$ cat src/rtl/stopwatch_pkg.sv
// Shared definitions for the stopwatch / countdown timer family:
// count width, largest displayable count, FSM state encoding and preset saturation.
package stopwatch_pkg;

  localparam int COUNT_W = 14;
  localparam logic [COUNT_W-1:0] COUNT_MAX = 14'd9999;

  typedef enum logic [1:0] {
    IDLE    = 2'd0,
    RUN     = 2'd1,
    PAUSE   = 2'd2,
    EXPIRED = 2'd3
  } state_t;

  // Clamp a raw 14-bit value into the 0..COUNT_MAX display range.
  function automatic logic [COUNT_W-1:0] sat_count(input logic [COUNT_W-1:0] v);
    return (v > COUNT_MAX) ? COUNT_MAX : v;
  endfunction

endpackage

$ cat src/rtl/timer_tick_gen.sv
// Prescaler for the countdown timer: emits a one-cycle tick every DIV enabled clocks.
// The count holds while en is low, so a paused run resumes mid-period.
module timer_tick_gen #(
  parameter int DIV = 10_000_000
) (
  input  logic clk,
  input  logic reset,
  input  logic en,
  input  logic clr,
  output logic tick
);

  localparam int W = (DIV > 1) ? $clog2(DIV) : 1;
  localparam logic [W-1:0] LAST = W'(DIV - 1);

  logic [W-1:0] cnt_reg;

  assign tick = en && (cnt_reg == LAST);

  always_ff @(posedge clk or posedge reset) begin
    if (reset) begin
      cnt_reg <= '0;
    end else if (clr) begin
      cnt_reg <= '0;
    end else if (en) begin
      if (cnt_reg == LAST) cnt_reg <= '0;
      else                 cnt_reg <= cnt_reg + W'(1);
    end
  end

endmodule

$ cat src/rtl/countdown_timer.sv
// Down-counting 0..9999 timer with run/pause/expire control and registered outputs.
// Define COUNTDOWN_AUTO_RELOAD_EN to reload the preset at zero instead of stopping in EXPIRED.
module countdown_timer
  import stopwatch_pkg::*;
#(
  parameter int DIV = 10_000_000
) (
  input  logic               clk,
  input  logic               reset,
  input  logic               start_stop,
  input  logic               clear,
  input  logic               load,
  input  logic [COUNT_W-1:0] load_val,
  output logic [COUNT_W-1:0] count,
  output logic               running,
  output logic               expired,
  output logic               done
);

  state_t             state_reg, state_next;
  logic [COUNT_W-1:0] count_reg, count_next;
  logic [COUNT_W-1:0] preset_reg, preset_next;
  logic               running_reg, expired_reg, done_reg;
  logic               done_next;
  logic               presc_clr;
  logic               tick;
  logic [COUNT_W-1:0] load_sat;

  assign load_sat = sat_count(load_val);

  timer_tick_gen #(.DIV(DIV)) u_tick_gen (
    .clk   (clk),
    .reset (reset),
    .en    (state_reg == RUN),
    .clr   (presc_clr),
    .tick  (tick)
  );

  always_ff @(posedge clk or posedge reset) begin
    if (reset) begin
      state_reg   <= IDLE;
      count_reg   <= '0;
      preset_reg  <= '0;
      running_reg <= 1'b0;
      expired_reg <= 1'b0;
      done_reg    <= 1'b0;
    end else begin
      state_reg   <= state_next;
      count_reg   <= count_next;
      preset_reg  <= preset_next;
      running_reg <= (state_next == RUN);
      expired_reg <= (state_next == EXPIRED);
      done_reg    <= done_next;
    end
  end

  always_comb begin
    state_next  = state_reg;
    count_next  = count_reg;
    preset_next = preset_reg;
    done_next   = 1'b0;
    presc_clr   = 1'b0;

    if (clear) begin
      count_next = preset_reg;
      state_next = IDLE;
      presc_clr  = 1'b1;
    end else if (load && (state_reg != RUN)) begin
      preset_next = load_sat;
      count_next  = load_sat;
      state_next  = IDLE;
      presc_clr   = 1'b1;
    end else begin
      case (state_reg)
        IDLE: begin
          if (start_stop && (count_reg != '0)) state_next = RUN;
        end
        RUN: begin
          if (tick) begin
            if (count_reg > COUNT_W'(1)) begin
              count_next = count_reg - COUNT_W'(1);
            end else begin
`ifdef COUNTDOWN_AUTO_RELOAD_EN
              count_next = preset_reg;
              done_next  = 1'b1;
`else
              count_next = '0;
              done_next  = 1'b1;
              state_next = EXPIRED;
              presc_clr  = 1'b1;
`endif
            end
          end
          // A pause on the expiring edge loses to EXPIRED.
          if (start_stop && (state_next == RUN)) state_next = PAUSE;
        end
        PAUSE: begin
          if (start_stop) state_next = RUN;
        end
        default: begin
        end
      endcase
    end
  end

  assign count   = count_reg;
  assign running = running_reg;
  assign expired = expired_reg;
  assign done    = done_reg;

endmodule

$ cat config.mk
export PLATFORM = ihp-sg13g2
export DESIGN_NAME = countdown_timer
export DESIGN_NICKNAME = d
export VERILOG_FILES = /design/src/rtl/stopwatch_pkg.sv /design/src/rtl/timer_tick_gen.sv /design/src/rtl/countdown_timer.sv
export SDC_FILE = /design/constraint.sdc
export NUM_CORES = 1
export LEC_CHECK = 0
export BUFFER_PORTS_ARGS = -buffer_cell sg13g2_buf_2
export CAP_MARGIN = 20
export CELL_PAD_IN_SITES_DETAIL_PLACEMENT = 1
export CELL_PAD_IN_SITES_GLOBAL_PLACEMENT = 2
export CORE_MARGIN = 22
export CORE_UTILIZATION = 35
export DETAILED_ROUTE_END_ITERATION = 10
export GPL_TIMING_DRIVEN = 1
export PLACE_DENSITY_LB_ADDON = 0.05
export SLEW_MARGIN = 20
export SYNTH_ARGS = -nofsm -noshare
export SYNTH_HDL_FRONTEND = slang
export SYNTH_HIERARCHICAL = 1
export SYNTH_SLANG_ARGS = --single-unit
$ cat constraint.sdc
create_clock -name clk -period 2.7 [get_ports clk]
set_input_delay 0.27 -clock clk [delete_from_list [all_inputs] [get_ports clk]]
set_output_delay 0.27 -clock clk [all_outputs]
set_load 0.01 [all_outputs]
==> metrics.yaml, run 1 <==
run_status:
  status: "finished with violations"
  violations: "fanout limit"
logic_synthesis:
  synth_area_mm2: 0.00585
  synthTopCellsByArea: "dfrbpq_1 48%, nor2_1 4.2%, a22oi_1 3.5%"
  ys_seq_area_share_pct: 47.8
  synth_cells: 362
  yosysTopAreaCell: "dfrbpq_1"
  synth_warnings: 4
  synth_fp_nets: 381
  ys.flop_type: "dfrbpq_1"
  synth_top_area_share_pct: 47.8
  ys_ff_latch: 57
  synth_cell_types: 34
  syn_area_per_cell_um2: 16.1
global_routing:
  antenna_found_initial: 0
  grt.busiest_layer: "Metal2"
  grt_use_total_pct: 6.36
  grt.overflow.total: 0
  use_metal2_pct: 17.9
  grt_pass1_wl_um: 21400
  grt_max_degree: 17
  grtUsagemetal4_pct: 0
  grtUsagemetal3_pct: 8.71
  grt_pass1_vias: 3049
worst_setup_path:
  worstSetupPathType: "flop to flop"
  required_ps: 2910
  endpoint_kind: "flop"
  crit_arrival_ps: 2620
  r2r-end: "u_tick_gen/cnt_reg[23]"
  r2r-start: "state_reg[0]"
  cp-start-kind: "flop"
  reg2regPathDepth: 13
  r2r_slack_ps: 290
  cp_max_fo: 7
sta:
  fin_crit_sh_pct: 89.1
  slew_headroom_pct: 84.4
  setup_viol: 0
  worstMarginPinSlew_ps: 392
  fmax_mhz: 416
  skew_ps: 9.13
  tns_ps: 0
  rsz0062_at_grt: "no"
  holdWs_ps: 137
  hold_violations: 0
  min_period_ps: 2410
  slew_viol_final: 0
  drv_fanout: 1
min_path:
  hold_path_class: "input port to flop"
  whs_path_depth: 3
  holdPathEnd: "preset_reg[11]"
  min_from: "load_val[11]"
cells_and_area:
  fin_nets: 446
  multi_input_area_mm2: 0.00277
  fillCellCount: 1192
  syn_to_final_growth_pct: 13.4
  antenna_cells: 0
  drive_gt1_share_pct: 14.8
  largest_register_ffs: 24
  final_core_utilization_pct: 40.0
  regArea_mm2: 0.00279
die:
  start_util_pct: 35.2
  taps: 0
  core-area_mm2: 0.0166
  die-area_mm2: 0.0300
  rows: 34
  io_pins: 36
  die_h_um: 173
  die_w_um: 173
clock_tree:
  clkTransAtPathRegs_ps: 30
  cts_resized: 0
  clk_path_buf_depth: 2
  cts_setup_buffers: 0
  worstSkewPairLatency_ps: 330
  cts_tree: "built"
  h-tree-depth: 4
  clkSinkCount: 57
  cts_root_buffer: "buf_4"
  numCtsBuffers: 17
  cts_hold_buffers: 0
detailed_routing:
  drc: 0
  routed_wl_um: 13900
  wl_per_cell_um: 32.1
  vias_per_cell: 6.73
  num_vias: 2906
  drt_iter0_markers: 116
  drt-pass1-iter-count: 4
  ant_nets: 0
job:
  drv_cap: 0
place:
  place.gp.congestion: 0.485
  place_hpwl_um: 10800
  port_buffers: 35
power_and_ir_drop:
  p_leak_uw: 0.610
  ir_drop_mv: 2.98
  power.density_mw_per_mm2: 334
  p_total_uw: 2210
## cells by family after synthesis
kind of cell	count (synthesis)	synth area share, %
AOI/OAI and AO/OA	71	12.6
xor gates and xnor gates	17	4.22
buffers and inverters	40	4.90
DFF	57	47.8
muxes	6	1.86
and+or+nand+nor	171	28.6
## cell usage in the layout (no fill, tap or decap), types with 4 or more instances in the layout
cell      count
nor4_2        6
nor4_1        7
xor2_1        9
nor2b_1       4
and4_1        7
dfrbpq_1     57
buf_2        35
or2_1         7
nand4_1      15
nand2b_1      9
buf_8        16
a221oi_1      9
and2_1        6
buf_1        24
xnor2_1       8
a21oi_1      19
or3_1         4
inv_1        32
nor3_1       16
nor2_1       34
nand3_1      17
a22oi_1      19
o21ai_1      21
nand3b_1      6
nand2_1      25
mux2_1        6
## per-layer routing
metal   wire length (µm)  up-vias
Metal5                 0        -
Metal4               223        0
Metal3              5400       35
Metal2              8270     1389
Metal1                 -     1482
## area by class of cell
type / count / share of cell area (%)
Timing Repair Buffer: 59 / 7.41
Inverter: 27 / 2.27
Clock inverter: 7 / 0.575
Multi-Input combinational cell: 265 / 41.7
Clock buffer: 17 / 5.91
Sequential cell: 57 / 42.1
## worst max path at each step
stage | cells after the start | slack, ps | from | to
final | 13 | 290 | state_reg[0] | u_tick_gen/cnt_reg[23]
after global routing | 13 | 5 | state_reg[0] | u_tick_gen/cnt_reg[23]
after CTS | 13 | 310 | state_reg[0] | u_tick_gen/cnt_reg[23]
after detailed placement | 13 | 340 | state_reg[0] | u_tick_gen/cnt_reg[23]
after global placement | 13 | 530 | state_reg[1] | u_tick_gen/cnt_reg[23]
after floorplan | 13 | 670 | u_tick_gen/cnt_reg[1] | u_tick_gen/cnt_reg[23]
## stage by stage
| step | cells | setup slack, ps | area [µm²] |
|---|---|---|---|
| 2_1_floorplan | 362 | 672 | 5850 |
| 3_3_place_gp | 408 | 526 | 6200 |
| 3_5_place_dp | 408 | 342 | 6200 |
| 4_1_cts | 432 | 307 | 6630 |
| 5_1_grt | 432 | 4.65 | 6630 |
| 6_report | 432 | 294 | 6630 |
## where the power goes
| group | switching, µW | total [µW] | internal, µW |
|---|---|---|---|
| Combinational | 125 | 213 | 88.1 |
| Clock | 266 | 720 | 453 |
| Sequential | 53.7 | 1280 | 1230 |
| Total | 445 | 2210 | 1770 |
## Yosys cell counts (4+ instances only)
cell type / n
nand3b_1: 6
a21oi_1: 19
dfrbpq_1: 57
nor4_1: 7
o21ai_1: 21
and4_1: 7
nand2_1: 25
nor3_1: 16
nand3_1: 17
mux2_1: 6
buf_1: 7
or2_1: 7
a221oi_1: 9
inv_1: 25
nand4_1: 15
nor4_2: 6
nor2_1: 34
xnor2_1: 8
nand2b_1: 9
xor2_1: 9
and2_1: 6
nor2b_1: 4
or3_1: 4
a22oi_1: 19
## worst max-delay path: stages, from the launching register on
cell and delay, ps:
dfrbpq_1 260, nand2b_2 140, inv_2 100, inv_2 90, nor3_1 250, and4_1 320
and2_1 130, a221oi_1 130, nor2_1 280, inv_1 120, a21oi_1 90, nand4_1 150
xnor2_1 100, and2_1 100
Power figures use the tool's default switching activity.
==> inputs of run 2 (changes only) <==
CTS_BUF_LIST = sg13g2_buf_4   (was not set)
==> run 2 against run 1 <==
Compared with the run above: the flow still finishes with violations (fanout limit); critical path depth unchanged; cell count unchanged; power shrank 12%; critical endpoint unchanged; clock-buffer cell count unchanged.
==> metrics.yaml, run 2 (synthesized netlist as in run 1, its figures left out) <==
job:
  drv_cap: 0
detailed_routing:
  routed_wl_um: 13800
  wl_metal3_um: 5380
  drc: 0
  drt_iter0_markers: 111
  num_vias: 2921
  wl_per_cell_um: 32.0
  ant_nets: 0
  dr_wl_metal4_um: 225
  wl_metal2_um: 8210
  drt-pass1-iter-count: 4
  vias_per_cell: 6.76
run_status:
  status: "finished with violations"
  violations: "fanout limit"
worst_setup_path:
  endpoint_kind: "flop"
  cp-start-kind: "flop"
  required_ps: 2860
  cp_max_fo: 7
  crit_arrival_ps: 2560
  worstSetupPathType: "flop to flop"
  r2r_slack_ps: 300
power_and_ir_drop:
  ir_drop_mv: 2.55
  power.switching_uw: 401
  p_leak_uw: 0.615
  combPwrFrac_pct: 10.9
  power.density_mw_per_mm2: 301
  intPower_uw: 1550
  sequentialPowerShare_pct: 65.5
  p_sw_share_pct: 20.5
  p_clk_share_pct: 23.5
clock_tree:
  clkTransAtPathRegs_ps: 40
  cts_root_buffer: "buf_4"
  worstSkewPairLatency_ps: 280
  clk_path_buf_depth: 2
  cts_hold_buffers: 0
  clkSinkCount: 57
  cts_tree: "built"
  numCtsBuffers: 17
  cts_setup_buffers: 0
  h-tree-depth: 4
  cts_resized: 0
sta:
  worstMarginPinSlew_ps: 407
  slew_viol_final: 0
  fin_crit_sh_pct: 88.9
  tns_ps: 0
  fmax_mhz: 417
  skew_ps: 8.62
  setup_viol: 0
  fin_ws_ps: 300
  min_period_ps: 2400
  drv_fanout: 1
  slew_headroom_pct: 83.8
  rsz0062_at_grt: "no"
  hold_violations: 0
die:
  io_pins: 36
  die_h_um: 173
  core-area_mm2: 0.0166
  rows: 34
  taps: 0
  die_w_um: 173
  die-area_mm2: 0.0300
  start_util_pct: 35.2
cells_and_area:
  largest_register_ffs: 24
  fin_nets: 446
  final_cell_mix: "57 x dfrbpq_1, 35 x buf_2, 34 x nor2_1, 32 x inv_1, 25 x nand2_1"
  final_cells: 432
  drive_gt1_share_pct: 14.8
  syn_to_final_growth_pct: 11.0
  fillCellCount: 1199
  mostFrequentLayoutCell: "dfrbpq_1"
  antenna_cells: 0
global_routing:
  antenna_found_initial: 0
  grt_pass1_wl_um: 21300
  grt.overflow.total: 0
  grt_use_total_pct: 6.34
  grt_max_degree: 17
  grt_pass1_vias: 3052
min_path:
  hold_path_class: "input port to flop"
place:
  place_hpwl_um: 10800
  dp.cells: 408
  port_buffers: 35
  pre_cts_ws_ps: 342
  place.gp.congestion: 0.485
run 2: final timing paths:
path                               startpoint                endpoint  cells after the start
worst max-delay path             state_reg[0]  u_tick_gen/cnt_reg[23]                     13
worst min-delay path             load_val[11]          preset_reg[11]                      3
worst max register to register   state_reg[0]  u_tick_gen/cnt_reg[23]                     13
worst min register to register  preset_reg[2]           preset_reg[2]                      2
max in group asynchronous               reset                count[3]                      4
min in group asynchronous               reset  u_tick_gen/cnt_reg[22]                      2
run 2: final cells by class:
class	instances	area [µm²]	share of cell area, %
sequential	57	2790	43.0
clock inverter	7	38.1	0.587
multi-input combinational	265	2770	42.7
inverter	27	151	2.32
clock buffer	17	247	3.80
timing repair buffer	59	492	7.58
run 2: power groups by stage:
stage                     registers [µW]  logic (µW)  clock network, µW
final                               1280         213                459
after global placement              1290         215                  0
after global routing                1290         239                517
after detailed placement            1290         216                  0
after CTS                           1280         217                477
after floorplan                     1280         127                  0
run 2: metrics by stage:
stage | util, % | cell area (µm²) | hold WS (ps) | total power (µW)
after floorplan | - | 5850 | 273 | 1410
after global placement | 37.4 | 6200 | 287 | 1510
after detailed placement | 37.4 | 6200 | 292 | 1510
after CTS | 39.1 | 6490 | 169 | 1970
after global routing | 39.1 | 6490 | 147 | 2040
final | 39.1 | 6490 | 184 | 1950
run 2: critical path, stage by stage, from the launching register on:
cell	delay, ps
dfrbpq_1	260
nand2b_2	150
inv_2	110
inv_2	90
nor3_1	250
and4_1	320
and2_1	130
a221oi_1	130
nor2_1	280
inv_1	120
a21oi_1	90
nand4_1	150
xnor2_1	100
and2_1	100
run 2: routing by layer:
layer	vias up	share of wire, %	global-route usage, %
Metal4	0	1.6	0
Metal5	-	0	0
Metal1	1485	-	-
Metal2	1398	59	17.7
Metal3	38	39	8.78
==> inputs of run 3 (changes only) <==
CORE_UTILIZATION = 40   (was 35)
GPL_TIMING_DRIVEN = 0   (was 1)
==> run 3 against run 2 <==
Compared with the run above: the run still ends with fanout limit unresolved; core utilization increased by 8.1 points; flip-flop and latch count unchanged; routed wire length increased by 0.20%; critical endpoint is now u_tick_gen/cnt_reg[5]; sequential power about the same; highest routed layer unchanged; critical path type unchanged; clock-buffer cell count unchanged; cell count increased by 3.5%; critical path depth increased by 3; register-to-register slack got worse by 50 ps; power increased by 0.64%; sequential share of layout area decreased by 1.1 points.
==> metrics.yaml, run 3 (synthesized netlist as in run 1, its figures left out) <==
run_status:
  status: "finished with violations"
  violations: "fanout limit"
power_and_ir_drop:
  p_sw_share_pct: 20.6
  power.switching_uw: 405
  ir_drop_mv: 3.40
  intPower_uw: 1560
  p_clk_share_pct: 23.3
  sequentialPowerShare_pct: 65.1
  combPwrFrac_pct: 11.6
  p_leak_uw: 0.454
  power.density_mw_per_mm2: 295
worst_setup_path:
  crit_buf_inv: 9
  reg2regPathDepth: 16
  cp_max_fo: 8
  r2r_slack_ps: 250
  cp-start-kind: "flop"
  crit_path_cell_trace: "nand2b_2 > inv_2 > inv_2 > nor3_2 > and4_2 > and2_1 > a221oi_1 > buf_2 > buf_4 > buf_2 > nor2_2 > buf_1 > buf_2 > buf_1 > buf_2 > nor2_1"
  slowest_delay_ps: 260
  crit_start: "state_reg[0]"
  crit_top_cell: "buf_2"
  r2r-end: "u_tick_gen/cnt_reg[5]"
  endpoint_kind: "flop"
  crit_arrival_ps: 2620
  r2r-start: "state_reg[0]"
  crit_slowest_cell: "dfrbpq_1"
  worstSetupPathType: "flop to flop"
  critPathTopFamily: "buffers and inverters"
  required_ps: 2870
sta:
  drv_fanout: 1
  skew_ps: 5.95
  fin_crit_sh_pct: 90.7
  hold_violations: 0
  min_period_ps: 2450
  worstMarginPinSlew_ps: 345
  setup_viol: 0
  slew_viol_final: 0
  slew_headroom_pct: 86.3
  fmax_mhz: 409
  rsz0062_at_grt: "no"
cells_and_area:
  mostFrequentLayoutCell: "dfrbpq_1"
  fin_nets: 461
  final_cells: 447
  syn_to_final_growth_pct: 13.8
  largest_register_ffs: 24
  final_core_utilization_pct: 47.1
  antenna_cells: 0
  final_cell_mix: "57 x dfrbpq_1, 40 x buf_2, 33 x nor2_1, 32 x inv_1, 30 x buf_1"
  drive_gt1_share_pct: 17.0
place:
  dp.cells: 417
  place_hpwl_um: 10600
  port_buffers: 35
  place.gp.congestion: 0.497
detailed_routing:
  routed_wl_um: 13800
  wl_metal3_um: 5450
  dr_wl_metal4_um: 511
  vias_per_cell: 6.74
  ant_nets: 0
  drc: 0
  drt-pass1-iter-count: 4
  drt_iter0_markers: 132
  wl_per_cell_um: 31.0
  num_vias: 3015
  wl_metal2_um: 7890
global_routing:
  grt_use_total_pct: 7.33
  grt_pass1_vias: 3091
  antenna_found_initial: 0
  grt.overflow.total: 0
  grt_max_degree: 17
  grt_pass1_wl_um: 21600
die:
  die_w_um: 165
  taps: 0
  io_pins: 36
  core-area_mm2: 0.0141
  die_h_um: 165
  die-area_mm2: 0.0272
  start_util_pct: 41.4
  rows: 31
min_path:
  min_from: "load_val[7]"
  hold_path_class: "input port to flop"
  holdPathEnd: "preset_reg[7]"
  whs_path_depth: 3
clock_tree:
  worstSkewPairLatency_ps: 290
  clkTransAtPathRegs_ps: 40
  cts_root_buffer: "buf_4"
  clkSinkCount: 57
  numCtsBuffers: 17
  clk_path_buf_depth: 2
  h-tree-depth: 4
  cts_tree: "built"
  cts_hold_buffers: 0
job:
  drv_cap: 0
run 3: worst max path at each step:
stage	to	slack, ps	cells past startpoint
2_1_floorplan	u_tick_gen/cnt_reg[23]	670	13
3_3_place_gp	u_tick_gen/cnt_reg[21]	60	11
3_5_place_dp	u_tick_gen/cnt_reg[2]	-330	14
4_1_cts	u_tick_gen/cnt_reg[2]	3	16
5_1_grt	u_tick_gen/cnt_reg[23]	8	17
6_report	u_tick_gen/cnt_reg[5]	250	16
run 3: power by group through the flow:
stage	sequential, µW	combinational (µW)	clock [µW]
2_1_floorplan	1280	127	0
3_3_place_gp	1290	214	0
3_5_place_dp	1290	227	0
4_1_cts	1280	229	471
5_1_grt	1290	255	508
6_report	1280	227	457
run 3: stage by stage:
step	hold slack (ps)	instance area [µm²]	setup TNS [ps]	setup slack [ps]	total power, µW
3_5_place_dp	293	6310	-2860	-327	1520
6_report	178	6660	0	252	1960
5_1_grt	153	6660	0	7.80	2050
2_1_floorplan	273	5850	0	672	1410
4_1_cts	160	6620	0	2.75	1980
3_3_place_gp	288	6160	0	61.7	1500
run 3: layout make-up:
class                           count  area (µm²)
Clock buffer                       17         247
Sequential cell                    57        2790
Fill cell                         990        7460
Inverter                           27         151
Timing Repair Buffer               61         512
Multi-Input combinational cell    265        2780
Buffer                             13         136
Clock inverter                      7        38.1
run 3: what timing repair did:
action,4_1_cts,5_1_grt
resized for setup,4,2
endpoints found under the setup margin,18,9
setup buffers,2,4
pin swaps,1,1
cloned,0,0
run 3: routing by layer:
metal / share of wire [%] / vias to the layer above / global-route usage (%)
Metal1: - / 1515 / -
Metal2: 57 / 1437 / 20.0
Metal3: 39 / 63 / 10.3
Metal5: 0 / - / 0
Metal4: 3.7 / 0 / 0.205
run 3: worst reg2reg max path: stages, from the launching register on:
cell      delay, ps
dfrbpq_1        260
nand2b_2        150
inv_2           140
inv_2           100
nor3_2          160
and4_2          230
and2_1          100
a221oi_1         60
buf_2           150
buf_4           110
buf_2           140
nor2_2          120
buf_1           140
buf_2           150
buf_1           120
buf_2           140
nor2_1           60
